--- src/rtl/counter_timer_arbiter_if.sv ---
// Bus between the shared delay timer and its two requesters.
// The requester side drives req/len; the timer side drives gnt/done/count/busy.
interface counter_timer_arbiter_if #(
  parameter int WIDTH = 4
) ();
  logic [1:0]       req;
  logic [WIDTH-1:0] len0;
  logic [WIDTH-1:0] len1;
  logic [1:0]       gnt;
  logic [1:0]       done;
  logic [WIDTH-1:0] count;
  logic             busy;

  modport master (
    output req, len0, len1,
    input  gnt, done, count, busy
  );

  modport slave (
    input  req, len0, len1,
    output gnt, done, count, busy
  );
endinterface

--- src/rtl/counter_timer_arbiter.sv ---
// Shared delay timer with a two-way round-robin arbiter.
// The owner's counter is cleared on grant, counts up to the length that was
// captured at grant time, and then the owner sees a one-cycle done pulse.
// Dropping req while owning the counter aborts the run without a done pulse.
module counter_timer_arbiter #(
  parameter int WIDTH = 4
) (
  input logic                   clk,
  input logic                   rstn,
  counter_timer_arbiter_if.slave bus
);

  typedef enum logic {
    ST_IDLE = 1'b0,
    ST_RUN  = 1'b1
  } state_t;

  localparam logic [WIDTH-1:0] CNT_ZERO = {WIDTH{1'b0}};
  localparam logic [WIDTH-1:0] CNT_ONE  = {{(WIDTH-1){1'b0}}, 1'b1};

  state_t           state_q;
  logic [1:0]       gnt_q;
  logic [WIDTH-1:0] count_q;
  logic [WIDTH-1:0] target_q;
  logic             last_q;
  logic             busy_q;

  logic             other_s;
  logic             win_s;
  logic [WIDTH-1:0] len_win_s;
  logic             own_req_s;
  logic             hit_s;

  // Arbitration and expiry decode from the registered state and live requests.
  always_comb begin
    other_s   = ~last_q;
    win_s     = last_q;
    len_win_s = bus.len0;
    if (bus.req[other_s]) begin
      win_s = other_s;
    end else begin
      win_s = last_q;
    end
    if (win_s) begin
      len_win_s = bus.len1;
    end else begin
      len_win_s = bus.len0;
    end
    // While running, last_q always names the current owner.
    own_req_s = bus.req[last_q];
    hit_s     = (count_q == target_q);
  end

  // Timer FSM: grant, count to target, release or abort, with a forced idle cycle.
  always_ff @(posedge clk or negedge rstn) begin
    if (!rstn) begin
      state_q  <= ST_IDLE;
      gnt_q    <= 2'b00;
      count_q  <= CNT_ZERO;
      target_q <= CNT_ZERO;
      last_q   <= 1'b1;
      busy_q   <= 1'b0;
    end else begin
      case (state_q)
        ST_IDLE: begin
          count_q <= CNT_ZERO;
          if (|bus.req) begin
            gnt_q    <= win_s ? 2'b10 : 2'b01;
            last_q   <= win_s;
            target_q <= len_win_s;
            busy_q   <= 1'b1;
            state_q  <= ST_RUN;
          end else begin
            gnt_q  <= 2'b00;
            busy_q <= 1'b0;
          end
        end
        ST_RUN: begin
          if (!own_req_s || hit_s) begin
            // Abort or expiry: both release the counter through one idle cycle.
            gnt_q   <= 2'b00;
            count_q <= CNT_ZERO;
            busy_q  <= 1'b0;
            state_q <= ST_IDLE;
          end else begin
            count_q <= count_q + CNT_ONE;
          end
        end
        default: begin
          gnt_q   <= 2'b00;
          count_q <= CNT_ZERO;
          busy_q  <= 1'b0;
          state_q <= ST_IDLE;
        end
      endcase
    end
  end

  // done depends on the owner's live req so an abort in the expiry cycle
  // suppresses the pulse; gnt_q is one-hot or zero, so only the owner's bit can rise.
  assign bus.done  = gnt_q & bus.req & {2{hit_s}};
  assign bus.gnt   = gnt_q;
  assign bus.count = count_q;
  assign bus.busy  = busy_q;

endmodule

--- src/flat_wrapper.sv ---
// flat-port wrapper written by rule: the top's interface ports become plain ports
module counter_timer_arbiter_flat 
#(
  parameter int WIDTH = 4
)
  (clk, rstn, bus_req, bus_len0, bus_len1, bus_gnt, bus_done, bus_count, bus_busy);
  counter_timer_arbiter_if #(.WIDTH(WIDTH)) bus_i ();
  input logic clk;
  input logic rstn;
  input wire logic [$bits(bus_i.req)-1:0] bus_req;
  input wire logic [$bits(bus_i.len0)-1:0] bus_len0;
  input wire logic [$bits(bus_i.len1)-1:0] bus_len1;
  output wire logic [$bits(bus_i.gnt)-1:0] bus_gnt;
  output wire logic [$bits(bus_i.done)-1:0] bus_done;
  output wire logic [$bits(bus_i.count)-1:0] bus_count;
  output wire logic [$bits(bus_i.busy)-1:0] bus_busy;
  assign bus_i.req = bus_req;
  assign bus_i.len0 = bus_len0;
  assign bus_i.len1 = bus_len1;
  assign bus_gnt = bus_i.gnt;
  assign bus_done = bus_i.done;
  assign bus_count = bus_i.count;
  assign bus_busy = bus_i.busy;
  counter_timer_arbiter #(.WIDTH(WIDTH)) u_core (.clk(clk), .rstn(rstn), .bus(bus_i));
endmodule
--- config.mk ---
export PLATFORM = ihp-sg13g2
export DESIGN_NAME = counter_timer_arbiter_flat
export DESIGN_NICKNAME = d
export VERILOG_FILES = /design/src/rtl/counter_timer_arbiter_if.sv /design/src/rtl/counter_timer_arbiter.sv /design/src/flat_wrapper.sv
export SDC_FILE = /design/constraint.sdc
export NUM_CORES = 1
export LEC_CHECK = 0
export BUFFER_PORTS_ARGS = -buffer_cell sg13g2_buf_2
export CELL_PAD_IN_SITES_DETAIL_PLACEMENT = 0
export CELL_PAD_IN_SITES_GLOBAL_PLACEMENT = 2
export CORE_AREA = 25 25 88 91
export DETAILED_ROUTE_END_ITERATION = 12
export DIE_AREA = 0 0 113 116
export PLACE_DENSITY = 0.83
export SLEW_MARGIN = 30
export SYNTH_ARGS = -nofsm -noshare
export SYNTH_HDL_FRONTEND = slang
export SYNTH_SLANG_ARGS = --single-unit
--- constraint.sdc ---
create_clock -name clk -period 0.9 [get_ports clk]
set_clock_uncertainty 0.05 [all_clocks]
set_input_delay 0.18 -clock clk [delete_from_list [all_inputs] [get_ports clk]]
set_output_delay 0.18 -clock clk [all_outputs]
set_load 0.005 [all_outputs]
==> metrics.yaml, run 1 <==
status: "complete, but fails checks"
failed_checks: "negative setup slack"
grt-ovfl-total: 0
floorplan.tapcells: 0
tightest_slew_ns: 0.186
ratio_of_final_minimum_period_to_clock_period_pct: 131
p_leak_nw: 163
grt_pass1_wl_mm: 3.54
ioPinCount: 21
cts_root_buf: "buf_2"
first_global_vias: 532
worst-endpoint-required_ns: 0.67
synthesis.instances: 57
die_area_mm2: 0.0131
drv_cap: 0
starting_utilization_of_the_core_area_pct: 28.7
crit_path_max_fanout: 3
mappedNetlistArea_mm2: 0.00115
criticalPathCategory: "reg2out"
routed_wl_mm: 2.23
synth.lib_cells_used.distinct: 16
htreeDepth: 1
cts_hold_repair.buffers: 0
max_freq_mhz: 846
dr.pass1.iters: 2
finalCriticalPeriod_ns: 1.18
dp_hpwl_mm: 1.79
placed_cells: 89
cp.arrival_ns: 0.95
net_count_final: 111
clk_transition_reported_paths_ns: 0.07
clock_tree.buffer_depth: 2
layout.filler_cells: 250
timing.max_slew.rel_slack_pct: 92.6
critical_path.top_delay_family: "simple AND/OR/NAND/NOR gates"
place_ws_ns: -0.127
timing_max_transition_violations_final: 0
grt_max_degree: 9
cts_sinks: 13
die_height_um: 116
post_synthesis_area_per_instance_um2: 20.2
worst_path_largest_cell_delay_ns: 0.22
cpMaxStageDelayCell: "nor4_2"
finalWeightedCongestion: 0.482
tritoncts: "built"
num_antenna_cells: 0
antenna_violating_nets_post_route: 0
critical_path.cell_chain: "xor2_1, nor4_2, and3_1, buf_2"
vias_per_cell: 5.00
final-setup-viol-count: 10
total_grt_usage_pct: 2.52
row_count: 17
io_buffer_count: 20
rsz_0062_raised_after_global_routing: "yes"
final-instance-count-excl-fill: 98
worst_setup_path_start_kind: "register"
synth.yosys.warnings: 1
layout-drive-gt1-share_pct: 39.8
hold_path_class: "in2async"
wl_per_cell_um: 22.7
synth.yosys.seq_area_share_pct: 55.4
antenna_found_initial: 0
synth_nets: 69
critPathBufInv: 1
syn2layout_area_growth_pct: 33.4
route.metal4.wl_um: 34
finalWorstSetupSlack_ns: -0.283
vias: 490
cts_made_buffers: 3
die_w_um: 113
critical_path.endpoint_type: "output port"
detailedRoute.firstIterationViolations: 14
worst_skew_pair.late_latency_ns: 0.17
cellPowerDensity_mw_per_mm2: 1390
route.layer.metal2.wl_mm: 1.24
hold_viol_final: 0
core-area_mm2: 0.00401
postSynthRegisterBits: 13
ir_worst_vdd_uv: 6250
route.metal3.wl_um: 957
drt_drc_violations_left: 0
drv_fanout: 0
[layout make-up]
type	count	area, µm²	share of cell area, %
clock buffers	3	27.2	1.77
multi-input cells	37	484	31.6
clock inverters	1	5.44	0.355
flip-flops and latches	13	642	41.8
inverters	4	21.8	1.42
repair buffers	40	354	23.0
[worst register-to-register path, stage delays in order, from the launching register on]
cell and delay (ns):
dfrbpq_2 0.20, xor2_1 0.11, nor4_2 0.22, buf_1 0.11, nand3b_1 0.09, buf_4 0.13, nand2_2 0.04
[sequential cells by signal, indices dropped and copies added (netlist names)]
signal            flops
u_core.bus.busy       1
u_core.bus.count      4
u_core.bus.gnt        2
u_core.last_q         1
u_core.state_q        1
u_core.target_q       4
[worst paths after layout]
check	start	end	slack, ns	cells after the start
max	u_core.bus.count[1]	bus_done[1]	-0.28	4
min	rstn	u_core.bus.busy	0.21	1
max reg2reg	u_core.bus.count[1]	u_core.state_q	-0.15	6
min reg2reg	u_core.bus.busy	u_core.bus.busy	0.26	2
max in group asynchronous	rstn	u_core.target_q[0]	0.42	2
min in group clk	bus_len1[0]	u_core.target_q[0]	0.24	3
[what timing repair did]
item / in CTS / in global routing
resized for setup: 6 / 6
setup endpoints to repair: 14 / 15
pin swaps: 5 / 3
setup buffers: 3 / 2
[synthesized netlist by cell type]
| library cell | count | area, µm² |
|---|---|---|
| buf_1 | 2 | 14.5 |
| nand3b_1 | 1 | 12.7 |
| nand2_1 | 5 | 36.3 |
| nand3_1 | 1 | 9.07 |
| mux2_1 | 9 | 163 |
| xor2_1 | 6 | 87.1 |
| and3_1 | 2 | 25.4 |
| buf_4 | 1 | 14.5 |
| nor2_1 | 4 | 29.0 |
| inv_1 | 4 | 21.8 |
| o21ai_1 | 5 | 45.4 |
| nand2b_1 | 1 | 9.07 |
| nor4_2 | 1 | 21.8 |
| or2_1 | 1 | 9.07 |
| dfrbpq_1 | 13 | 637 |
| xnor2_1 | 1 | 14.5 |
[power breakdown]
group / internal, W / switching (W)
Sequential: 0.00111 / 0.0000936
Combinational: 0.000439 / 0.000314
Clock: 0.0000703 / 0.000115
[layout by cell type, fill, tap and decap left out, types with 4 or more instances in the layout]
cell type,Yosys,routed
nor2_2,0,4
o21ai_1,5,5
xor2_1,6,6
buf_2,0,26
inv_1,4,5
mux2_1,9,9
buf_1,2,14
dfrbpq_1,13,10
[through the flow]
step	hold WS, ns	util (%)	total power (W)	TNS (ns)	area, µm²
floorplan	0.227	-	0.00162	0	1150
global placement	0.241	35.7	0.00188	-0.754	1430
detailed placement	0.242	35.7	0.00189	-0.991	1430
CTS	0.208	37.5	0.00212	-0.923	1500
global route	0.205	38.3	0.00228	-2.68	1530
finish	0.207	38.3	0.00214	-1.64	1530
[metal layers]
| layer | part of all wire [%] | track usage [%] |
|---|---|---|
| Metal5 | 0 | 0 |
| Metal4 | 1.5 | 0 |
| Metal3 | 43 | 3.58 |
| Metal2 | 56 | 6.82 |
[cells by family (layout without fill, tap and decap cells)]
kind of cell           after synthesis  after routing  share of synthesized area, %
buffers and inverters                7             48                          4.42
AO/OA/AOI/OAI                        5              5                          3.94
multiplexers                         9              9                          14.2
XOR/XNOR                             7              7                          8.83
flip-flops                          13             13                          55.4
AND/OR/NAND/NOR                     16             16                          13.2
No activity file was read; power rests on OpenSTA's default activity.
==> run 2: changes to the inputs <==
- SKIP_LAST_GASP: default -> 1
==> metrics.yaml, run 2 (synthesis results as in run 1) <==
cp.arrival_ns: 0.95
wl_per_cell_um: 22.7
hold_slack_ns: 0.207
starting_utilization_of_the_core_area_pct: 28.7
share_clk_of_total_power_pct: 8.7
worst-endpoint-required_ns: 0.67
most-common-layout-cells: "buf_2, buf_1, dfrbpq_1"
floorplan.tapcells: 0
net_count_final: 111
post-route-cell-area_mm2: 0.00153
layout-drive-gt1-share_pct: 39.8
cts_hold_repair.buffers: 0
max_freq_mhz: 846
num_antenna_cells: 0
internal_power_w: 0.00162
cts_made_buffers: 3
routed_wl_mm: 2.23
timing_max_transition_violations_final: 0
clk_transition_reported_paths_ns: 0.07
finalWorstSetupSlack_ns: -0.283
total_grt_usage_pct: 2.52
vias: 490
cts_sinks: 13
grt_max_degree: 9
power.sequential.fraction_pct: 56.1
core-area_mm2: 0.00401
worst_skew_pair.late_latency_ns: 0.17
io_buffer_count: 20
die_w_um: 113
criticalPathCategory: "reg2out"
final-setup-viol-count: 10
crit_path_max_fanout: 3
power_switching_share_pct: 24.4
p_leak_nw: 163
tightest_slew_ns: 0.186
detailedRoute.firstIterationViolations: 14
status: "complete, but fails checks"
worst_setup_path_start_kind: "register"
route.metal4.wl_um: 34
ioPinCount: 21
tritoncts: "built"
finalCriticalPeriod_ns: 1.18
route.metal3.wl_um: 957
clock_tree.buffer_depth: 2
netSwitchingPower_w: 0.000523
failed_checks: "negative setup slack"
timing.max_slew.rel_slack_pct: 92.6
syn2layout_area_growth_pct: 33.4
design_power_total_w: 0.00214
antenna_violating_nets_post_route: 0
die_area_mm2: 0.0131
drv_fanout: 0
cts_root_buf: "buf_2"
antenna_found_initial: 0
dp_hpwl_mm: 1.79
vias_per_cell: 5.00
grt_pass1_wl_mm: 3.54
finalWeightedCongestion: 0.482
die_height_um: 116
route.layer.metal2.wl_mm: 1.24
cellPowerDensity_mw_per_mm2: 1390
grt-ovfl-total: 0
hold_viol_final: 0
critical_path.endpoint_type: "output port"
layout.cells.most_common: "buf_2"
first_global_vias: 532
detailed_place.area_mm2: 0.00143
ir_worst_vdd_uv: 6250
htreeDepth: 1
rsz_0062_raised_after_global_routing: "yes"
ratio_of_final_minimum_period_to_clock_period_pct: 131
row_count: 17
power.share.combinational_pct: 35.2
drv_cap: 0
dr.pass1.iters: 2
hold_path_class: "in2async"
drt_drc_violations_left: 0
layout.filler_cells: 250
## run 2: critical path: stages (launching register included)
cell      delay, ns
dfrbpq_2       0.20
xor2_1         0.11
nor4_2         0.22
and3_1         0.17
buf_2          0.08
## run 2: path summary, 6_finish.rpt
| check | slack (ns) | startpoint | cells after the start | to |
|---|---|---|---|---|
| hold reg to reg | 0.26 | u_core.bus.busy | 2 | u_core.bus.busy |
| setup reg to reg | -0.15 | u_core.bus.count[1] | 6 | u_core.state_q |
| hold / removal | 0.21 | rstn | 1 | u_core.bus.busy |
| min in group clk | 0.24 | bus_len1[0] | 3 | u_core.target_q[0] |
| max in group asynchronous | 0.42 | rstn | 2 | u_core.target_q[0] |
| setup / recovery | -0.28 | u_core.bus.count[1] | 4 | bus_done[1] |
## run 2: area by class of cell
cell class / instances / area, µm² / area share, %
Sequential cell: 13 / 642 / 41.8
Multi-Input combinational cell: 37 / 484 / 31.6
Timing Repair Buffer: 40 / 354 / 23.0
Clock buffer: 3 / 27.2 / 1.77
Inverter: 4 / 21.8 / 1.42
Clock inverter: 1 / 5.44 / 0.355
## run 2: power groups by stage
| stage | combinational [W] | clock, W | sequential, W |
|---|---|---|---|
| 6_report | 0.000754 | 0.000185 | 0.00120 |
| 5_1_grt | 0.000840 | 0.000213 | 0.00122 |
| 4_1_cts | 0.000736 | 0.000194 | 0.00119 |
| 3_5_place_dp | 0.000679 | 0 | 0.00121 |
| 3_3_place_gp | 0.000674 | 0 | 0.00121 |
| 2_1_floorplan | 0.000406 | 0 | 0.00121 |
## run 2: timing repair
action / in CTS / in global routing
pin swaps: 5 / 3
gates cloned: 0 / 0
setup buffers: 3 / 2
resized for setup: 6 / 6
endpoints found under the setup margin: 14 / 15
## run 2: routing by layer
metal,vias up,part of all wire [%],track usage (%)
Metal1,281,-,-
Metal2,203,56,6.82
Metal3,6,43,3.58
Metal4,0,1.5,0
Metal5,-,0,0
## run 2: stage by stage
step	TNS [ns]	util, %	instances	worst slack [ns]
floorplan	0	-	57	0.00110
global placement	-0.754	35.7	89	-0.100
detailed placement	-0.991	35.7	89	-0.127
CTS	-0.923	37.5	96	-0.258
global route	-2.68	38.3	98	-0.376
finish	-1.64	38.3	98	-0.283
==> run 3: changes to the inputs <==
- SKIP_CTS_REPAIR_TIMING: default -> 1
==> metrics.yaml, run 3 (synthesis results as in run 1) <==
cpMaxStageDelayCell: "dfrbpq_2"
layout.cells.most_common: "buf_2"
row_count: 17
dp_hpwl_mm: 1.79
routed_wl_mm: 2.20
finalWorstSetupSlack_ns: -0.246
critical_path.cell_chain: "xor2_1, nor4_2, and3_1, buf_2"
grt_max_degree: 9
total_grt_usage_pct: 2.43
seq_area_um2: 644
tightest_slew_ns: 0.162
failed_checks: "negative setup slack"
max_freq_mhz: 873
die_height_um: 116
drt_drc_violations_left: 0
drv_fanout: 0
fin_util_pct: 37.7
hold_viol_final: 0
p_leak_nw: 164
die_w_um: 113
tritoncts: "built"
status: "complete, but fails checks"
dr.pass1.iters: 2
drv_cap: 0
ir_worst_vdd_uv: 5240
globalRoute.busiestLayer: "Metal2"
starting_utilization_of_the_core_area_pct: 28.7
core-area_mm2: 0.00401
vias_per_cell: 4.97
finalCriticalPeriod_ns: 1.15
io_buffer_count: 20
hold_path_class: "in2async"
net_count_final: 108
layout.filler_cells: 256
critical_path.endpoint_type: "output port"
worst_setup_path_start_kind: "register"
final-setup-viol-count: 9
worst-endpoint-required_ns: 0.67
cp.arrival_ns: 0.92
worst_path_largest_cell_delay_ns: 0.21
rsz_0062_raised_after_global_routing: "yes"
cts_root_buf: "buf_2"
worst_skew_pair.late_latency_ns: 0.18
criticalPathCategory: "reg2out"
grt_util_metal2_pct: 6.50
cellPowerDensity_mw_per_mm2: 1400
clock_tree.buffer_depth: 2
ioPinCount: 21
timing_max_transition_violations_final: 0
cts_made_buffers: 3
critical_path.top_delay_family: "simple AND/OR/NAND/NOR gates"
antenna_violating_nets_post_route: 0
num_antenna_cells: 0
layout-drive-gt1-share_pct: 40.0
crit_path_max_fanout: 3
detailedRoute.firstIterationViolations: 14
wl_per_cell_um: 23.1
cts_sinks: 13
grt-ovfl-total: 0
htreeDepth: 1
grt_pass1_wl_mm: 3.39
metal4_usage_pct: 0
ratio_of_final_minimum_period_to_clock_period_pct: 127
finalWeightedCongestion: 0.482
critPathBufInv: 1
die_area_mm2: 0.0131
multiInputGateArea_um2: 484
place_ws_ns: -0.127
most-common-layout-cells: "buf_2, buf_1, mux2_1, dfrbpq_1, xor2_1"
clk_transition_reported_paths_ns: 0.07
syn2layout_area_growth_pct: 31.4
first_global_vias: 517
floorplan.tapcells: 0
timing.max_slew.rel_slack_pct: 93.5
antenna_found_initial: 0
grtUsagemetal3_pct: 3.50
vias: 472
[run 3: changes by cell type in the layout (fill, tap and decap cells not counted)]
cell / change
buf_1: -1
buf_2: -2
dfrbpq_1: -1
dfrbpq_2: +1
[run 3: cell type report]
class,count,share of cell area (%)
clock buffers,3,1.80
clock inverters,1,0.360
inverters,4,1.44
multi-input cells,37,32.1
flip-flops and latches,13,42.6
repair buffers,37,21.7
[run 3: final timing paths]
| kind | startpoint | to | slack (ns) | cells after the start |
|---|---|---|---|---|
| setup / recovery | u_core.bus.count[0] | bus_done[0] | -0.25 | 4 |
| hold / removal | rstn | u_core.bus.busy | 0.21 | 1 |
| setup reg to reg | u_core.bus.count[0] | u_core.bus.gnt[0] | -0.08 | 5 |
| hold reg to reg | u_core.bus.busy | u_core.bus.busy | 0.26 | 2 |
| max in group asynchronous | rstn | u_core.target_q[2] | 0.42 | 2 |
| min in group clk | bus_len1[1] | u_core.target_q[1] | 0.23 | 3 |
[run 3: power by group]
group	internal [W]	switching [W]
clock network	0.0000704	0.000117
logic	0.000415	0.000306
registers	0.00111	0.0000950
[run 3: stage by stage]
stage | hold slack [ns] | instance area [µm²] | power [W] | TNS, ns | std cells
after detailed placement | 0.242 | 1430 | 0.00189 | -0.991 | 89
after floorplan | 0.227 | 1150 | 0.00162 | 0 | 57
after global routing | 0.206 | 1510 | 0.00224 | -1.78 | 95
after global placement | 0.241 | 1430 | 0.00188 | -0.754 | 89
final | 0.207 | 1510 | 0.00212 | -0.947 | 95
after CTS | 0.208 | 1460 | 0.00207 | -1.54 | 93
[run 3: layer usage]
layer	wire length (µm)	share of wire (%)
Metal2	1230	56
Metal4	26	1.2
Metal5	0	0
Metal3	937	43
